===== src/rtl/fetch_unit_pkg.sv =====
// Shared types and constants for the instruction fetch stage.
// The fetch buffer entry carries the word address, the instruction, and a filled flag.
package fetch_unit_pkg;

   localparam logic [31:0] INST_NOP = 32'h0000_0013;

   typedef struct packed {
      logic [31:0] pc;
      logic [31:0] inst;
      logic        filled;
   } fetch_entry_t;

   function automatic logic [31:0] word_align(input logic [31:0] addr);
      return addr & 32'hFFFF_FFFC;
   endfunction

endpackage


===== src/rtl/fetch_unit_buffer.sv =====
// fetch_buffer: a circular buffer of fetch entries.
// Entries are allocated at the tail and filled in order through an oldest-unfilled pointer.
module fetch_buffer
   import fetch_unit_pkg::*;
#(
   parameter int DEPTH = 4,
   localparam int PW = $clog2(DEPTH),
   localparam int CW = PW + 1
) (
   input  logic          clk_100mhz,
   input  logic          rst_in,
   input  logic          alloc,
   input  logic [31:0]   alloc_pc,
   input  logic          fill,
   input  logic [31:0]   fill_inst,
   input  logic          pop,
   input  logic          flush,
   output fetch_entry_t  head,
   output logic [CW-1:0] count,
   output logic [CW-1:0] unfilled
);

   fetch_entry_t  mem_r [DEPTH];
   logic [PW-1:0] wr_ptr_r;
   logic [PW-1:0] rd_ptr_r;
   logic [PW-1:0] fill_ptr_r;
   logic [CW-1:0] count_r;
   logic [CW-1:0] unfilled_r;

   // Entry storage, pointers and occupancy counters.
   always_ff @(posedge clk_100mhz or negedge rst_in) begin
      if (!rst_in) begin
         for (int i = 0; i < DEPTH; i++) begin
            mem_r[i] <= '{pc: 32'h0000_0000, inst: INST_NOP, filled: 1'b0};
         end
         wr_ptr_r   <= {PW{1'b0}};
         rd_ptr_r   <= {PW{1'b0}};
         fill_ptr_r <= {PW{1'b0}};
         count_r    <= {CW{1'b0}};
         unfilled_r <= {CW{1'b0}};
      end else if (flush) begin
         wr_ptr_r   <= {PW{1'b0}};
         rd_ptr_r   <= {PW{1'b0}};
         fill_ptr_r <= {PW{1'b0}};
         count_r    <= {CW{1'b0}};
         unfilled_r <= {CW{1'b0}};
      end else begin
         if (alloc) begin
            mem_r[wr_ptr_r] <= '{pc: alloc_pc, inst: INST_NOP, filled: 1'b0};
            wr_ptr_r        <= wr_ptr_r + PW'(1);
         end
         if (fill) begin
            mem_r[fill_ptr_r].inst   <= fill_inst;
            mem_r[fill_ptr_r].filled <= 1'b1;
            fill_ptr_r               <= fill_ptr_r + PW'(1);
         end
         if (pop) begin
            rd_ptr_r <= rd_ptr_r + PW'(1);
         end
         count_r    <= count_r + CW'(alloc) - CW'(pop);
         unfilled_r <= unfilled_r + CW'(alloc) - CW'(fill);
      end
   end

   assign head     = mem_r[rd_ptr_r];
   assign count    = count_r;
   assign unfilled = unfilled_r;

endmodule


===== src/rtl/fetch_unit_checker.sv =====
// Protocol checks for fetch_unit.
// The checker flags a response that has no outstanding request, and any request address that is not word aligned.
module fetch_unit_checker #(
   parameter int CW = 3
) (
   input logic          clk_100mhz,
   input logic          rst_in,
   input logic          resp_valid,
   input logic          req_valid,
   input logic [31:0]   req_addr,
   input logic [CW-1:0] unfilled,
   input logic [CW-1:0] drop_cnt
);

   a_resp_has_request: assert property (@(posedge clk_100mhz) disable iff (!rst_in)
      resp_valid |-> ((unfilled != {CW{1'b0}}) || (drop_cnt != {CW{1'b0}})));

   a_req_aligned: assert property (@(posedge clk_100mhz) disable iff (!rst_in)
      req_valid |-> (req_addr[1:0] == 2'b00));

endmodule


===== src/rtl/fetch_unit.sv =====
// Instruction fetch stage: holds the PC, issues in-order word reads and buffers responses for decode.
// Responses to requests issued before a redirect are discarded by counting them in drop_cnt_r.
module fetch_unit
   import fetch_unit_pkg::*;
#(
   parameter logic [31:0] RESET_PC   = 32'h0000_0000,
   parameter int          FIFO_DEPTH = 4
) (
   input  logic        clk_100mhz,
   input  logic        rst_in,
   output logic        imem_req_valid,
   input  logic        imem_req_ready,
   output logic [31:0] imem_req_addr,
   input  logic        imem_resp_valid,
   input  logic [31:0] imem_resp_data,
   input  logic        redirect_in,
   input  logic [31:0] redirect_pc_in,
   output logic        inst_valid_out,
   input  logic        inst_ready_in,
   output logic [31:0] inst_out,
   output logic [31:0] pc_out
);

   localparam int PW = $clog2(FIFO_DEPTH);
   localparam int CW = PW + 1;

   logic [31:0]   fetch_pc_r;
   logic [CW-1:0] drop_cnt_r;
   logic          req_valid_r;

   logic          req_fire_s;
   logic          alloc_s;
   logic          fill_s;
   logic          pop_s;
   logic          head_valid_s;
   fetch_entry_t  head_s;
   logic [CW-1:0] count_s;
   logic [CW-1:0] unfilled_s;
   logic [CW-1:0] count_next_s;
   logic [CW-1:0] drop_next_s;
   logic [CW:0]   credit_next_s;

   // Handshakes and next-state occupancy; redirect squashes allocation and fill.
   always_comb begin
      req_fire_s   = req_valid_r & imem_req_ready;
      head_valid_s = (count_s != {CW{1'b0}}) & head_s.filled;
      pop_s        = head_valid_s & inst_ready_in;
      alloc_s      = req_fire_s & ~redirect_in;
      fill_s       = imem_resp_valid & (drop_cnt_r == {CW{1'b0}}) & ~redirect_in;
      if (redirect_in) begin
         count_next_s = {CW{1'b0}};
         drop_next_s  = drop_cnt_r + unfilled_s + CW'(req_fire_s) - CW'(imem_resp_valid);
      end else begin
         count_next_s = count_s + CW'(alloc_s) - CW'(pop_s);
         if (imem_resp_valid && (drop_cnt_r != {CW{1'b0}})) begin
            drop_next_s = drop_cnt_r - CW'(1);
         end else begin
            drop_next_s = drop_cnt_r;
         end
      end
      credit_next_s = {1'b0, count_next_s} + {1'b0, drop_next_s};
   end

   // PC, discard counter and the registered request-valid credit check.
   always_ff @(posedge clk_100mhz or negedge rst_in) begin
      if (!rst_in) begin
         fetch_pc_r  <= RESET_PC;
         drop_cnt_r  <= {CW{1'b0}};
         req_valid_r <= 1'b0;
      end else begin
         drop_cnt_r  <= drop_next_s;
         req_valid_r <= credit_next_s < (CW+1)'(FIFO_DEPTH);
         if (redirect_in) begin
            fetch_pc_r <= word_align(redirect_pc_in);
         end else if (req_fire_s) begin
            fetch_pc_r <= fetch_pc_r + 32'd4;
         end else begin
            fetch_pc_r <= fetch_pc_r;
         end
      end
   end

   fetch_buffer #(.DEPTH(FIFO_DEPTH)) u_buffer (
      .clk_100mhz (clk_100mhz),
      .rst_in     (rst_in),
      .alloc      (alloc_s),
      .alloc_pc   (fetch_pc_r),
      .fill       (fill_s),
      .fill_inst  (imem_resp_data),
      .pop        (pop_s),
      .flush      (redirect_in),
      .head       (head_s),
      .count      (count_s),
      .unfilled   (unfilled_s)
   );

   fetch_unit_checker #(.CW(CW)) u_checker (
      .clk_100mhz (clk_100mhz),
      .rst_in     (rst_in),
      .resp_valid (imem_resp_valid),
      .req_valid  (imem_req_valid),
      .req_addr   (imem_req_addr),
      .unfilled   (unfilled_s),
      .drop_cnt   (drop_cnt_r)
   );

   // Output presentation; idle values when the head is not ready.
   always_comb begin
      imem_req_valid = req_valid_r;
      imem_req_addr  = fetch_pc_r;
      inst_valid_out = head_valid_s;
      if (head_valid_s) begin
         inst_out = head_s.inst;
         pc_out   = head_s.pc;
      end else begin
         inst_out = INST_NOP;
         pc_out   = 32'h0000_0000;
      end
   end

endmodule


===== config.mk =====
export PLATFORM = ihp-sg13g2
export DESIGN_NAME = fetch_unit
export DESIGN_NICKNAME = d
export VERILOG_FILES = /design/src/rtl/fetch_unit_pkg.sv /design/src/rtl/fetch_unit_buffer.sv /design/src/rtl/fetch_unit_checker.sv /design/src/rtl/fetch_unit.sv
export SDC_FILE = /design/constraint.sdc
export NUM_CORES = 1
export LEC_CHECK = 0
export BUFFER_PORTS_ARGS = -buffer_cell sg13g2_buf_1
export CAP_MARGIN = 20
export CORE_MARGIN = 25
export CORE_UTILIZATION = 50
export DETAILED_ROUTE_END_ITERATION = 12
export MAX_ROUTING_LAYER = Metal4
export PLACE_DENSITY = 0.86
export SYNTH_ARGS = -nofsm -noshare
export SYNTH_HDL_FRONTEND = slang
export SYNTH_SLANG_ARGS = --single-unit

===== constraint.sdc =====
create_clock -name clk_100mhz -period 1.45 [get_ports clk_100mhz]
set_input_delay 0.145 -clock clk_100mhz [delete_from_list [all_inputs] [get_ports clk_100mhz]]
set_output_delay 0.145 -clock clk_100mhz [all_outputs]
set_load 0.02 [all_outputs]

**Word level (Yosys, flattened, before mapping)**

Index checks and enable logic that the tools add are counted.

- Add/subtract/negate cells: 13
- Multiply operators: 0
- Divide/modulo/power cells: 0
- $lt $le $gt $ge: 6
- Equal/unequal tests: 0
- Shift-type cells: 0
- Muxes and demuxes: 29
- Bitwise logic cells: 10
- Reductions and logical operators: 10

Operators with widths:

| kind | count |
|---|---|
| bitwise mux 260 bit | 3 |
| 2-to-1 mux 260 bit | 3 |
| demux 65 bit (select 2 bit) | 3 |
| 2-to-1 mux 65 bit | 3 |
| binary-select mux 65 bit (select 2 bit) | 1 |
| 2-to-1 mux 32 bit | 4 |
| 2-to-1 mux 33 bit | 1 |
| adder 32 x 3 -> 32 bit, second input constant | 1 |
| 2-to-1 mux 2 bit | 6 |
| 2-to-1 mux 3 bit | 4 |
| adder 3 x 1 -> 3 bit | 3 |
| >= comparator 3 bit, second input constant | 3 |
| NOT 2 -> 3 bit | 3 |
| subtractor 3 x 1 -> 3 bit | 3 |
| nonzero test 2 bit | 4 |
| adder 2 x 1 -> 2 bit, second input constant | 3 |
| bitwise AND 1 bit | 6 |
| < comparator 3 x 1 -> 1 bit, second input constant | 2 |
| nonzero test 3 bit | 2 |
| adder 3 x 3 -> 4 bit | 1 |
| < comparator 4 x 3 -> 1 bit, second input constant | 1 |
| adder 3 bit | 1 |
| logical AND 1 bit | 3 |
| logical NOT 3 bit | 1 |
| 3 further kinds | 3 |

- Bits in registers: 308
- Latch bits: 0
- RAM bits: 0
- Bits in read-only memories: 0
- Bits of input ports: 70
- Output and inout bits: 98
- Logic and storage cells: 88
- Memories kept: 0

**Longest topological paths before layout**

Gate-level depths: netlist of run 1.

- Word-level depth: 11
- Depth in mapped cells: 10

**Hierarchy**

From an unflattened synthesis of run 1, not the netlist that was laid out.

- Cells, all modules: 1235
- Area total of the unflattened synthesis: 29149.9 µm²

Modules (own cells, without submodules):

| module | instances | cells each | area an instance (µm²) |
|---|---|---|---|
| fetch_buffer | 1 | 891 | 24309.1 |
| fetch_unit | 1 | 344 | 4840.8 |

**Worst setup path after synthesis of run 1**

Ideal clock, no wire load.

- Path kind: reg-to-reg
- Start point: register fetch_pc_r[2] (netlist: imem_req_addr[2])
- End point: register fetch_pc_r[23] (netlist: imem_req_addr[23])
- Data arrival time: 1.431 ns
- Required time: 1.322 ns
- Slack: -0.109 ns
- Cell stages (with the launch flop): 11
- Period minus slack after synthesis: 1.559 ns
- Path through: dfrbpq_1 > buf_16 > and4_1 > buf_8 > nand4_1 > buf_4 > nor4_2 > buf_8 > nand4_1 > xor2_1 > o21ai_1

- Cells in the longest elaborated chain, start to end: 3

Ends and longest elaborated chain:

| element | line | RTL |
|---|---|---|
| start, declared | fetch_unit.sv:27 | `logic [31:0] fetch_pc_r;` |
| start signal, assigned | fetch_unit.sv:74 | `fetch_pc_r <= word_align(redirect_pc_in);` |
| start signal, assigned | fetch_unit.sv:76 | `fetch_pc_r <= fetch_pc_r + 32'd4;` |
| start signal, assigned | fetch_unit.sv:78 | `fetch_pc_r <= fetch_pc_r;` |
| adder 32 x 3 -> 32 bit | fetch_unit.sv:76 |  |
| 2-to-1 mux 32 bit | fetch_unit.sv:75 | `end else if (req_fire_s) begin` |
| 2-to-1 mux 32 bit | fetch_unit.sv:73 | `if (redirect_in) begin` |

Every way passes these cells. The select of a mux whose other input is x is not followed.
A chain may end at the register's enable or synchronous reset.

**Worst setup path after layout of run 1**

- Start point: register fetch_pc_r[8] (netlist: imem_req_addr[8])
- End point: register fetch_pc_r[28] (netlist: imem_req_addr[28])

Same word-level chain as after synthesis.

==> results of run 1 <==
-- registers in the layout, summed over array words and instances, names as in the netlist --
name,flops
imem_req_addr,30
u_buffer.count,3
u_buffer.mem_r,252
u_buffer.unfilled,3
u_buffer.wr_ptr_r,2
u_buffer.rd_ptr_r,2
drop_cnt_r,3
imem_req_valid,1
u_buffer.fill_ptr_r,2
-- logic make-up (layout without fill, tap and decap cells) --
group	Yosys count	count (layout)	synth area share, %
flops	298	298	55.3
buf+inv	171	524	6.15
compound gates	190	190	6.59
simple gates	376	376	12.5
other cells	1	4	0.0275
mux	175	175	16.8
xor+xnor	47	47	2.58
-- routing by layer --
metal	vias up	wire length (microns)	GRT usage [%]
Metal2	5353	30300	23.3
Metal4	0	1940	0.266
Metal1	5427	-	-
Metal3	366	24100	13.9
Metal5	-	0	-
-- cell type report --
class,count,share of cell area (%)
Clock buffer,50,6.56
Inverter,34,0.591
Multi-Input combinational cell,788,32.3
Sequential cell,298,46.2
Tie cell,4,0.0918
Timing Repair Buffer,440,14.3
-- power groups by stage --
stage / clock network (mW) / registers [mW] / logic, mW
after global placement: 0 / 15.4 / 4.29
after CTS: 6.97 / 15.4 / 4.74
after detailed placement: 0 / 15.5 / 4.48
final: 6.95 / 15.5 / 4.88
after floorplan: 0 / 15.2 / 3.33
after global routing: 7.25 / 15.6 / 5.26
-- worst max-delay path, stage by stage, from the launching register on --
cell and delay (ns):
sg13g2_dfrbpq_1 0.21, sg13g2_and4_1 0.17, sg13g2_nand4_1 0.23, sg13g2_buf_1 0.16, sg13g2_nor2_2 0.15, sg13g2_nand2_2 0.08, sg13g2_xor2_1 0.13, sg13g2_o21ai_1 0.19
-- timing repair --
item,CTS,global route
setup buffers,1,7
endpoints found under the hold margin,20,0
pin swaps,1,10
resized for setup,100,48
hold buffers,19,0
setup endpoints to repair,63,131
-- stage by stage --
stage,instances,setup WS (ns),area [sq um]
3_3_place_gp,1536,0.0765,28400
4_1_cts,1607,-0.0246,31200
3_5_place_dp,1537,0.0315,28400
6_report,1614,-0.0349,31600
5_1_grt,1614,-0.0726,31600
2_1_floorplan,1261,0.0192,26400
-- worst max-delay path by stage --
stage | end
after floorplan | imem_req_addr[27]$_DFFE_PN0P_
after global placement | imem_req_addr[19]$_DFFE_PN0P_
after detailed placement | imem_req_addr[31]$_DFFE_PN0P_
after CTS | inst_out[26]
after global routing | imem_req_addr[27]$_DFFE_PN0P_
final | imem_req_addr[28]$_DFFE_PN0P_
-- layout by cell type, fill, tap and decap left out, types with 9 or more instances in the layout --
| cell type | count |
|---|---|
| sg13g2_nor2b_1 | 9 |
| sg13g2_dlygate4sd3_1 | 19 |
| sg13g2_dfrbpq_1 | 294 |
| sg13g2_buf_8 | 62 |
| sg13g2_nand4_1 | 9 |
| sg13g2_buf_1 | 265 |
| sg13g2_buf_16 | 41 |
| sg13g2_and2_1 | 59 |
| sg13g2_inv_1 | 33 |
| sg13g2_a21oi_1 | 11 |
| sg13g2_mux4_1 | 63 |
| sg13g2_buf_2 | 86 |
| sg13g2_xor2_1 | 31 |
| sg13g2_nand3_1 | 143 |
| sg13g2_o21ai_1 | 174 |
| sg13g2_buf_4 | 17 |
| sg13g2_mux2_1 | 110 |
| sg13g2_nor2_1 | 48 |
| sg13g2_nand2_1 | 66 |
| sg13g2_xnor2_1 | 16 |
==> metrics.yaml, run 1 <==
grt_pass1_vias: 11402
setup.worst_path.start: "imem_req_addr[8]$_DFFE_PN0P_"
power.switching_fraction_pct: 20.4
grt_remaining_overflow: 0
chipHeight_microns: 280
clock_power_share_pct: 25.5
vdd_drop_max_mv: 48.2
clk_latency_ns: 0.31
num_antenna_cells: 0
detailroute.via_count: 11146
sequentialPowerShare_pct: 56.7
number_of_register_bits_inferred_by_synthesis: 298
timing_worst_slew_pin_value_ns: 0.320
failing_checks: "setup timing"
layout.area.seq_sq_mm: 0.0146
drt_pre_antenna_iters: 5
n_tap_cell: 0
clk_transition_reported_paths_ns: 0.03
fin_nets: 1683
synthDistinctLibCells: 36
fp.coreArea_sq_mm: 0.0519
synthDominantCellAreaShare_pct: 55.3
total_clock_buffers_created_by_cts: 47
timing_max_transition_violations_final: 0
grt_start_max_net_pins: 9
whs_path_cells: 3
syn-mean-instance-area_sq_um: 21.0
utilization_pct: 60.9
p_int_mw: 21.7
nFillCells: 2308
htree_levels: 3
post-route-period-util_pct: 102
antenna_violating_nets_post_route: 0
drv_cap: 0
detail_route.drc_violations: 0
netlist_top_cells_count: "sg13g2_dfrbpq_1 (298), sg13g2_o21ai_1 (174), sg13g2_nand3_1 (143), sg13g2_mux2_1 (110), sg13g2_nand2_1 (69)"
worst_clock_skew_ns: 0.0156
antenna_found_initial: 0
seq_area_frac_synth_pct: 55.3
number_of_standard_cells_after_synthesis: 1258
worst_hold_path.endpoint: "imem_req_addr[3]$_DFFE_PN0P_"
timing.hold.worst.class: "in -> reg"
setup.worst_path.end_class: "flip-flop"
critical_path_required_ns: 1.60
hold_slack_ns: 0.0225
clk_path_buf_depth: 3
worst_r2r_path_depth: 7
worst_r2r_endpoint: "imem_req_addr[28]$_DFFE_PN0P_"
tritoncts_num_sinks: 298
setup_viol: 3
power.net_switching_mw: 5.58
final_critical_path_setup_slack_ns: -0.0349
post_drt_wl_per_cell_microns: 34.9
drive_gt1_share_pct: 14.3
power_density_mw_per_mm2: 864
setup.reg_to_reg.worst_slack_ns: -0.03
path_max_fanout: 6
synthFlopType: "sg13g2_dfrbpq_1"
reg2reg_from: "imem_req_addr[8]$_DFFE_PN0P_"
cts.root.buffer_cell: "sg13g2_buf_8"
cts_tree: "done"
syn-cell-area_sq_mm: 0.0264
design.die.area_sq_mm: 0.0783
outcome: "finished with violations"
dp.final_hpwl_microns: 41000
detail_route.wirelength_microns: 56400
area_of_combinational_cells_with_multiple_inputs_sq_mm: 0.0102
worst-endpoint-arrival_ns: 1.63
worstSetupPathType: "reg -> reg"
final_hold_viol_count: 0
slew-limit-headroom_pct: 87.2
flow.area_growth_from_synthesis_pct: 19.8
power_leakage_nw: 1560
global_route_usage_over_all_layers_pct: 12.6
synth_area_leader_cell: "sg13g2_dfrbpq_1"
yosysMostFrequentCell: "sg13g2_dfrbpq_1"
hold_start: "redirect_pc_in[3]"
drtIter0Drc: 666
routed_via_density: 6.91
yosys-top-cells-area: "sg13g2_dfrbpq_1 (55%), sg13g2_mux4_1 (9.1%), sg13g2_mux2_1 (7.6%), sg13g2_o21ai_1 (6.0%), sg13g2_nand3_1 (4.9%)"
grt_pass1_wl_microns: 84300
achievable-frequency_ghz: 0.673
yosysWarningCount: 1
floorplan.die.width_microns: 280
initial_utilization_pct: 50.8
power.combinational.fraction_pct: 17.9
fin_total_pwr_mw: 27.3
fin_tns_setup_ns: -0.0776
port_buffers: 161
fanout_violations: 0
gp_congestion: 0.699
boundaryPins: 168
rows: 60
grt_setup_unrepaired: "true"
worst_setup_path_start_kind: "flip-flop"
timing.final.crit_period_ns: 1.48
No activity file was read; power rests on OpenSTA's default activity.
==> inputs of run 2 (changes only) <==
- CORE_UTILIZATION: 50 -> 45
- PLACE_DENSITY: 0.86 -> 0.79
==> metrics.yaml, run 2 (same netlist as run 1, synthesis figures left out) <==
detailroute.wirelength.metal3_microns: 25000  # was 24100 microns
global_route.usage.metal4_pct: 0.131  # was 0.266%
critical_path_required_ns: 1.61  # was 1.60 ns
flow.area_growth_from_synthesis_pct: 21.0  # was 19.8%
boundaryPins: 168  # unchanged
achievable-frequency_ghz: 0.662  # was 0.673 GHz
rows: 63  # was 60
crit_slowest_cell: "sg13g2_dfrbpq_2"  # was sg13g2_nand4_1
vdd_drop_max_mv: 27.6  # was 48.2 mV
initial_utilization_pct: 45.9  # was 50.8%
grt_setup_unrepaired: "true"  # unchanged
routed-wl-metal4_microns: 1760  # was 1940 microns
layout_common_cells: "sg13g2_dfrbpq_1 (290), sg13g2_buf_1 (276), sg13g2_o21ai_1 (174)"  # was sg13g2_dfrbpq_1 (294), sg13g2_buf_1 (265), sg13g2_o21ai_1 (174)
hold_slack_ns: 0.0316  # was 0.0225 ns
fin_nets: 1693  # was 1683
num_antenna_cells: 0  # unchanged
setup.worst_path.end_class: "flip-flop"  # unchanged
final_critical_path_setup_slack_ns: -0.0598  # was -0.0349 ns
worstSetupPathType: "reg -> reg"  # unchanged
drive_gt1_share_pct: 14.2  # was 14.3%
drt_pre_antenna_iters: 5  # unchanged
final_cells: 1624  # was 1614
layout.area.seq_sq_mm: 0.0146  # about the same
global_route_usage_over_all_layers_pct: 11.6  # was 12.6%
clk_path_buf_depth: 3  # unchanged
detail_route.wirelength_microns: 56600  # was 56400 microns
layout_commonest_cell: "sg13g2_dfrbpq_1"  # unchanged
routed_via_density: 6.76  # was 6.91
cts_tree: "done"  # unchanged
fin_tns_setup_ns: -0.185  # was -0.0776 ns
timing.final.crit_period_ns: 1.51  # was 1.48 ns
dp.final_hpwl_microns: 41900  # was 41000 microns
area_of_combinational_cells_with_multiple_inputs_sq_mm: 0.0102  # about the same
timing.critical_path.buf_inv: 3  # was 1
final_hold_viol_count: 0  # unchanged
slew-limit-headroom_pct: 88.9  # was 87.2%
power_leakage_nw: 1890  # was 1560 nW
chipHeight_microns: 292  # was 280 microns
worst_setup_path_start_kind: "flip-flop"  # unchanged
timing.critical_path.slowest_cell_delay_ns: 0.20  # was 0.23 ns
drtIter0Drc: 704  # was 666
path_max_fanout: 5  # was 6
n_tap_cell: 0  # unchanged
antenna_violating_nets_post_route: 0  # unchanged
clk_latency_ns: 0.31  # about the same
post_drt_wl_per_cell_microns: 34.8  # was 34.9 microns
placed_cells: 1540  # was 1537
largest-register: "u_buffer.mem_r"  # unchanged
grt_start_max_net_pins: 9  # unchanged
timing.hold.worst.class: "in -> reg"  # unchanged
grt_remaining_overflow: 0  # unchanged
cts.root.buffer_cell: "sg13g2_buf_8"  # unchanged
design.die.area_sq_mm: 0.0854  # was 0.0783 sq mm
use_metal3_pct: 13.5  # was 13.9%
grt_pass1_vias: 11448  # was 11402
timing_max_transition_violations_final: 0  # unchanged
setup_viol: 6  # was 3
drv_cap: 0  # unchanged
failing_checks: "setup timing"  # unchanged
total_clock_buffers_created_by_cts: 47  # unchanged
port_buffers: 161  # unchanged
outcome: "finished with violations"  # unchanged
crit_chain: "and4_1, nand4_1, buf_4, nor4_2, buf_8, buf_8, nand4_1, xor2_1, o21ai_1"  # was and4_1, nand4_1, buf_1, nor2_2, nand2_2, xor2_1, o21ai_1
setup.reg_to_reg.worst_slack_ns: -0.06  # was -0.03 ns
routedLengthmetal2_microns: 29900  # was 30300 microns
htree_levels: 3  # unchanged
floorplan.die.width_microns: 292  # was 280 microns
grt_pass1_wl_microns: 85100  # was 84300 microns
globalRoutemetal2Util_pct: 20.7  # was 23.3%
clk_transition_reported_paths_ns: 0.03  # about the same
timing_worst_slew_pin_value_ns: 0.277  # was 0.320 ns
gp_congestion: 0.683  # was 0.699
detail_route.drc_violations: 0  # unchanged
fanout_violations: 0  # unchanged
dp_slack_ns: -0.0170  # was 0.0315 ns
largest_register_ff_count: 252  # unchanged
detailroute.via_count: 10982  # was 11146
antenna_found_initial: 0  # unchanged
worst-endpoint-arrival_ns: 1.67  # was 1.63 ns
gr-max-usage-layer: "Metal2"  # unchanged
fp.coreArea_sq_mm: 0.0575  # was 0.0519 sq mm
power_density_mw_per_mm2: 855  # was 864 mW/mm^2
tritoncts_num_sinks: 298  # unchanged
critPathTopFamily: "simple AND/OR/NAND/NOR gates"  # unchanged
post-route-period-util_pct: 104  # was 102%
worst_clock_skew_ns: 0.0116  # was 0.0156 ns
nFillCells: 2773  # was 2308
## run 2: cell types whose count changed in the layout (fill, tap and decap cells not counted), sizes merged
cell	delta
dlygate4sd3	+2
buf	+8
## run 2: per-stage QoR
| stage | power (mW) | instance area, sq um | utilization (%) |
|---|---|---|---|
| after detailed placement | 19.9 | 28500 | 49.5 |
| after global placement | 19.7 | 28500 | 49.5 |
| after floorplan | 18.5 | 26400 | - |
| after global routing | 28.2 | 31900 | 55.5 |
| after CTS | 27.1 | 31200 | 54.3 |
| final | 27.3 | 31900 | 55.5 |
## run 2: final timing paths
path / from / end / depth (start not counted)
min in group asynchronous: rst_in / u_buffer.mem_r[158]$_DFFE_PN0N_ / 2
setup reg to reg: imem_req_addr[3]$_DFFE_PN0P_ / imem_req_addr[23]$_DFFE_PN0P_ / 9
max in group asynchronous: rst_in / u_buffer.mem_r[133]$_DFFE_PN0N_ / 4
hold reg to reg: u_buffer.mem_r[130]$_DFFE_PN0N_ / u_buffer.mem_r[130]$_DFFE_PN0N_ / 2
setup / recovery: imem_req_addr[3]$_DFFE_PN0P_ / imem_req_addr[23]$_DFFE_PN0P_ / 9
hold / removal: redirect_pc_in[9] / imem_req_addr[9]$_DFFE_PN0P_ / 3
## run 2: power breakdown
| group | total (mW) | internal (mW) | switching, mW |
|---|---|---|---|
| Sequential | 15.4 | 14.5 | 0.928 |
| Combinational | 4.91 | 2.73 | 2.18 |
| Clock | 6.96 | 4.55 | 2.41 |
| Total | 27.3 | 21.8 | 5.52 |
## run 2: what timing repair did
item | 4_1_cts | 5_1_grt
endpoints found under the hold margin | 19 | 2
pin swaps | 4 | 10
setup buffers | 3 | 12
hold buffers | 19 | 2
gates resized for setup | 98 | 63
endpoints found under the setup margin | 70 | 81
## run 2: metal layers
metal	share of wire [%]	up-vias
Metal1	-	5443
Metal2	53	5234
Metal3	44	305
Metal4	3.1	0
Metal5	0	-
## run 2: cell type report
| class | count | area share, % |
|---|---|---|
| repair buffers | 450 | 15.2 |
| tie cells | 4 | 0.0909 |
| multi-input cells | 788 | 31.9 |
| flip-flops and latches | 298 | 45.8 |
| inverters | 34 | 0.585 |
| clock buffers | 50 | 6.49 |
## run 2: worst min-delay path: stages
cell	delay, ns
sg13g2_buf_1	0.06
sg13g2_nand2_1	0.05
sg13g2_o21ai_1	0.04
